**src/rtl/sysid_timer_regs.sv**
```systemverilog
// System-identification slave: fixed ID/timestamp/info words, prescaled uptime counter with a
// coherent LO/HI snapshot, and byte-writable scratch registers on an Avalon-MM read/write port.
module sysid_timer_regs #(
  parameter logic [31:0] SYS_ID      = 32'h4E4D_FF79,
  parameter logic [31:0] TIMESTAMP   = 32'h0000_0000,
  parameter int unsigned PRESCALE    = 50,
  parameter int unsigned CNT_WIDTH   = 48,
  parameter int unsigned NUM_SCRATCH = 2,
  parameter int unsigned ADDR_W      = 4
) (
  input  logic              clock,
  input  logic              reset,
  input  logic [ADDR_W-1:0] address,
  input  logic              read,
  input  logic              write,
  input  logic [31:0]       writedata,
  input  logic [3:0]        byteenable,
  output logic [31:0]       readdata,
  output logic              readdatavalid
);

  localparam int unsigned PW = (PRESCALE > 1) ? $clog2(PRESCALE) : 1;
  localparam int unsigned HW = CNT_WIDTH - 32;
  localparam logic [PW-1:0] PLast = PW'(PRESCALE - 1);

  localparam logic [ADDR_W-1:0] AddrId   = ADDR_W'(0);
  localparam logic [ADDR_W-1:0] AddrTs   = ADDR_W'(1);
  localparam logic [ADDR_W-1:0] AddrInfo = ADDR_W'(2);
  localparam logic [ADDR_W-1:0] AddrCtrl = ADDR_W'(3);
  localparam logic [ADDR_W-1:0] AddrLo   = ADDR_W'(4);
  localparam logic [ADDR_W-1:0] AddrHi   = ADDR_W'(5);

  localparam logic [31:0] InfoWord = {16'h0001, 8'(CNT_WIDTH), 8'(NUM_SCRATCH)};

  logic [CNT_WIDTH-1:0] cnt_q, cnt_d;
  logic [PW-1:0]        pcnt_q, pcnt_d;
  logic [HW-1:0]        hi_q, hi_d;
  logic                 run_q, run_d;
  logic                 wrapped_q, wrapped_d;
  logic [31:0]          rdata_q, rdata_d;
  logic                 rvalid_q, rvalid_d;
  logic [31:0]          scratch_q [NUM_SCRATCH];
  logic [31:0]          scratch_d [NUM_SCRATCH];

  logic wr_en, ctrl_wr, clr, tick, wrap_set;

  always_comb begin
    // A read in the same cycle as a write takes the port; the write is dropped.
    wr_en    = write & ~read;
    ctrl_wr  = wr_en && (address == AddrCtrl);
    clr      = ctrl_wr & writedata[1];
    tick     = run_q && (pcnt_q == PLast);
    cnt_d    = cnt_q;
    pcnt_d   = pcnt_q;
    wrap_set = 1'b0;

    if (clr) begin
      cnt_d  = '0;
      pcnt_d = '0;
    end else if (run_q) begin
      if (tick) begin
        pcnt_d   = '0;
        cnt_d    = cnt_q + 1'b1;
        wrap_set = &cnt_q;
      end else begin
        pcnt_d = pcnt_q + 1'b1;
      end
    end

    run_d     = ctrl_wr ? writedata[0] : run_q;
    wrapped_d = wrap_set | (wrapped_q & ~(ctrl_wr & writedata[2]));
  end

  always_comb begin
    hi_d     = hi_q;
    rvalid_d = read;
    rdata_d  = rdata_q;
    if (read) begin
      rdata_d = '0;
      case (address)
        AddrId:   rdata_d = SYS_ID;
        AddrTs:   rdata_d = TIMESTAMP;
        AddrInfo: rdata_d = InfoWord;
        AddrCtrl: rdata_d = {29'b0, wrapped_q, 1'b0, run_q};
        AddrLo: begin
          // Snapshot the upper bits alongside LO so a later HI read is coherent.
          rdata_d = cnt_q[31:0];
          hi_d    = cnt_q[CNT_WIDTH-1:32];
        end
        AddrHi:   rdata_d = 32'(hi_q);
        default: begin
          for (int i = 0; i < int'(NUM_SCRATCH); i++) begin
            if (address == ADDR_W'(6 + i)) rdata_d = scratch_q[i];
          end
        end
      endcase
    end
  end

  always_comb begin
    scratch_d = scratch_q;
    for (int i = 0; i < int'(NUM_SCRATCH); i++) begin
      for (int b = 0; b < 4; b++) begin
        if (wr_en && (address == ADDR_W'(6 + i)) && byteenable[b]) begin
          scratch_d[i][8*b +: 8] = writedata[8*b +: 8];
        end
      end
    end
  end

  always_ff @(posedge clock) begin
    if (reset) begin
      cnt_q     <= '0;
      pcnt_q    <= '0;
      hi_q      <= '0;
      run_q     <= 1'b1;
      wrapped_q <= 1'b0;
      rdata_q   <= '0;
      rvalid_q  <= 1'b0;
      scratch_q <= '{default: '0};
    end else begin
      cnt_q     <= cnt_d;
      pcnt_q    <= pcnt_d;
      hi_q      <= hi_d;
      run_q     <= run_d;
      wrapped_q <= wrapped_d;
      rdata_q   <= rdata_d;
      rvalid_q  <= rvalid_d;
      scratch_q <= scratch_d;
    end
  end

  assign readdata      = rdata_q;
  assign readdatavalid = rvalid_q;

endmodule

```
**config.mk**
```make
export PLATFORM = asap7
export DESIGN_NAME = sysid_timer_regs
export DESIGN_NICKNAME = d
export VERILOG_FILES = /design/src/rtl/sysid_timer_regs.sv
export SDC_FILE = /design/constraint.sdc
export NUM_CORES = 1
export LEC_CHECK = 0
export BUFFER_PORTS_ARGS = -buffer_cell BUFx2_ASAP7_75t_R
export CAP_MARGIN = 10
export CORE_UTILIZATION = 45
export CORNER = BC
export CTS_CLUSTER_DIAMETER = 5
export DETAILED_ROUTE_END_ITERATION = 10
export PLACE_DENSITY = 0.65
export SLEW_MARGIN = 40
export SYNTH_ARGS = -nofsm -noshare
export SYNTH_HDL_FRONTEND = slang
export SYNTH_SLANG_ARGS = --single-unit
```
**constraint.sdc**
```tcl
# times in ps, capacitances in fF
create_clock -name clock -period 800 [get_ports clock]
set_input_delay 200 -clock clock [delete_from_list [all_inputs] [get_ports clock]]
set_output_delay 200 -clock clock [all_outputs]
set_load 0.5 [all_outputs]
```
Yosys cells after proc, flatten, opt, wreduce, memory -nomap -nowiden
Index checks and enable logic that the tools add are counted.
- bits in registers: 169
- output and inout bits: 33
- logic and storage cells: 56
- add/sub/neg operators: 2
- equal/unequal tests: 8
- multiplexer cells: 7
- bitwise gates (word level): 7
- reductions and logical operators: 17
- operators with widths (operator ; count):
    $pmux 32 s6 ; 1
    $mux 32 ; 2
    $add 48x1->48 const B ; 1
    $reduce_and 48->1 ; 1
    $eq 4x3->1 const B ; 4
    $logic_and 1x1->1 ; 12
    $eq 4x2->1 const B ; 2
    $add 6x1->6 const B ; 1
    $eq 6x6->1 const B ; 1
    $mux 6 ; 1
    $and 1x1->1 ; 4
    $eq 4x1->1 const B ; 1
    $logic_not 4->1 ; 1
    $reduce_and 2->1 ; 2
    $mux 1 ; 3
    $not 1->1 ; 2
    $reduce_or 2->1 ; 1
    $or 1x1->1 ; 1

Depth between registers and ports, before layout
- depth in word-level cells: 7
- gate-level depth with buffers: 8

Worst setup path after synthesis
Ideal clock, no wire load.
- kind: in2reg
- start: in address[2]
- end: reg scratch_q[37] (netlist name)
- library setup time: 15.2 ps
- arrival time: 344.6 ps
- slack: 440.2 ps
- stages: 7
- path through: INVx1 > OR4x1 > NOR2x1 > NAND2x1 > BUFx2 > NAND2x1 > OA211x2
- word-level cells in the longest chain between the ends: 3
- RTL lines (item ; line ; RTL):
    from (decl) ; 13 ; input logic [ADDR_W-1:0] address,
    $eq 4x3->1 ; 104 ; if (wr_en && (address == ADDR_W'(6 + i)) && byteenable[b]) begin
    $logic_and 1x1->1 (2 in a row) ; 104 ;
    to (signal assigned) ; 129 ; scratch_q <= scratch_d;
    to (decl) ; 42 ; logic [31:0] scratch_q [NUM_SCRATCH];
No other way between the ends.
A chain may end at the register's enable or synchronous reset.

Final worst setup path
- start: in read
- end: reg cnt_q[18]
- word-level cells in the longest chain between the ends: 5
- RTL lines (item ; line ; RTL):
    from (decl) ; 14 ; input logic read,
    $not 1->1 ; 49 ; wr_en = write & ~read;
    $and 1x1->1 ; 49 ;
    $logic_and 1x1->1 ; 50 ; ctrl_wr = wr_en && (address == AddrCtrl);
    $and 1x1->1 ; 51 ; clr = ctrl_wr & writedata[1];
    $reduce_or 2->1 (no line) ; - ;
    to (signal assigned) ; 122 ; cnt_q <= cnt_d;
    to (decl) ; 35 ; logic [CNT_WIDTH-1:0] cnt_q, cnt_d;
No other way between the ends.

==> metrics.md <==
| Metric | Value |
|---|---|
| Post-synthesis cell count | 778 |
| GPL Wtd Cong | 0.561 |
| H-Tree Depth | 4 |
| Grt total ovfl | 0 |
| Clk pin slew, worst setup/hold paths | 13 ps |
| Layout cell share with drive strength beyond 1 | 0.413 |
| Leakage power | 77.4 nW |
| Worst-Skew Late Latency | 63 ps |
| Worst Slack Setup Final | 346 ps |
| Main synth FF type | DFFHQNx1 |
| Placeable Area | 240 um2 |
| 1st-iter DRT viols | 238 |
| Wirelength per Cell | 2.45 um |
| Pwr dens | 5770 mW/mm2 |
| Overall power | 0.712 mW |
| Worst Path Max Fanout | 26 |
| TritonCTS Buffers | 17 |
| Max Slew Vio Count | 0 |
| Nets@finish | 877 |
| Layout Utilization | 0.514 |
| Top Ports | 77 |
| Post-CTS sizing | 0 |
| Status | completed |
| Most frequent cells in the layout | DFFHQNx1 (169), NAND2x1 (108), OA211x2 (101) |
| First-pass GRT wire length | 3640 um |
| Final setup fails | 0 |
| Crit path time final | 454 ps |
| Number of fill cells | 1,125 |
| Mean Syn Cell Area | 0.142 um2 |
| Antenna Cells | 0 |
| Relative slew slack | 0.478 |
| Setup WS pre-CTS | 276 ps |
| Number of max-cap violations | 0 |
| DR pass1 iterations | 4 |
| Vias | 7,683 |
| Row cnt | 57 |
| Post-Syn Area | 110 um2 |
| Kind of critical path | in -> reg |
| # clock sinks | 169 |
| Post-route ant nets | 0 |
| Setup crit end kind | register |
| Vias per inst | 8.01 |
| Syn. warnings | 1 |
| Total Wirelength | 2350 um |
| Final Cycle Share | 0.568 |
| Clock root buffer | BUFx4 |
| Port Buffers | 76 |
| Area growth from synthesis to layout | 11.7% |
| Drt drc | 0 |
| Clock skew | 4.27 ps |
| Commonest non-fill, non-tap cell in the layout | DFFHQNx1 |
| Die area | 312 um2 |
| Chip Width | 17.7 um |
| Setup_tns | 0 ps |
| Fin. Hold Viols | 0 |
| CTS tree | done |
| Tot GR Track Use | 0.0923 |
| FMAX | 2.20 GHz |
| Worst Path Required | 850 ps |
| Largest net degree at the start of global routing | 58 |
| CP startpoint kind | input port |
| Post-synth ARST share | 0 |
| Post-detail-place hpwl | 1670 um |
| Initial Util | 0.460 |
| Min-delay worst type | reg -> reg |
| Max rail drop VDD | 2.61 mV |
| Vias in the first global route | 6,947 |
| Worst Tran Pin Value | 167 ps |
| Seq/Total Area, Yosys | 0.446 |
| Die height | 17.7 um |
| Count of hold-fix buffers inserted at cts | 0 |
| Number of setup buffers added after CTS | 0 |
| Seq cells post-synth | 169 |
| Distinct cell type count after synthesis | 32 |
| RSZ-0062 raised after global routing | false |
| Mapped Nets | 822 |
| CTS max path bufs | 2 |
| CP arrival | 504 ps |
## final timing paths
path	startpoint	to	slack [ps]	depth (start not counted)
worst max-delay path	read	cnt_q[18]$_SDFFE_PP0P_	346	8
worst min-delay path	readdata[19]$_SDFFE_PP0P_	readdata[19]$_SDFFE_PP0P_	42	1
worst max register to register	cnt_q[3]$_SDFFE_PP0P_	cnt_q[13]$_SDFFE_PP0P_	522	6
worst min register to register	readdata[19]$_SDFFE_PP0P_	readdata[19]$_SDFFE_PP0P_	42	1
## critical path, stage by stage
cell	delay [ps]
BUFx2	32
INVx1	80
NAND2x1	47
NOR2x1	27
AOI21x1	39
BUFx6f	28
BUFx6f	18
AND3x1	20
## synthesized netlist by cell type, types with 12 or more instances
cell,n,area [um2]
OR3x1,40,3.50
OA22x2,13,1.90
AND3x1,19,1.66
OR2x2,13,1.14
OA222x2,20,3.50
OA211x2,101,11.8
OR4x1,34,3.47
AND2x2,32,2.80
AOI211x1,12,2.10
DFFHQNx1,169,49.3
XOR2x2,19,3.05
XNOR2x2,12,1.92
INVx1,64,2.80
NAND2x1,108,9.45
BUFx2,48,3.50
OA21x2,15,1.53
OAI21x1,13,1.52
## power by group
group	switching, mW	total (mW)	internal, mW
combinational	0.0206	0.0397	0.0190
sequential	0.00376	0.329	0.325
clock	0.133	0.343	0.211
total	0.157	0.712	0.555
## sequential cells by signal (all words and copies together), names as in the netlist
| name | count |
|---|---|
| cnt_q | 48 |
| readdata | 32 |
| wrapped_q | 1 |
| readdatavalid | 1 |
| pcnt_q | 6 |
| scratch_q | 64 |
| hi_q | 16 |
| run_q | 1 |
## cell type report
| class | count | area (um2) | area share |
|---|---|---|---|
| Sequential cell | 169 | 49.3 | 0.399 |
| Inverter | 64 | 2.80 | 0.0227 |
| Clock buffer | 23 | 5.67 | 0.0460 |
| Clock inverter | 8 | 0.758 | 0.00614 |
| Multi-Input combinational cell | 495 | 54.6 | 0.443 |
| Timing Repair Buffer | 86 | 6.94 | 0.0562 |
| Tap cell | 114 | 3.32 | 0.0269 |
## per-layer routing
layer  up-vias  wire [um]  global-route usage
M7           -          0                   0
M6           0          0                   0
M5           0         60              0.0206
M4          65        206              0.0267
M3         474       1090               0.173
M2        4234        996               0.232
M1        2910          -                   -
## logic make-up after synthesis
group,Yosys count,synth area share
xor+xnor,32,0.0466
buf+inv,114,0.0596
flops,169,0.446
compound gates,192,0.223
simple gates,271,0.225
## metrics by stage
stage	cells	hold WS [ps]	area, um2
2_1_floorplan	778	40.2	110
3_3_place_gp	919	41.9	116
3_5_place_dp	922	41.2	116
4_1_cts	953	42.2	123
5_1_grt	959	44.1	123
6_report	959	42.1	123
(Power assumes the default switching activity.)
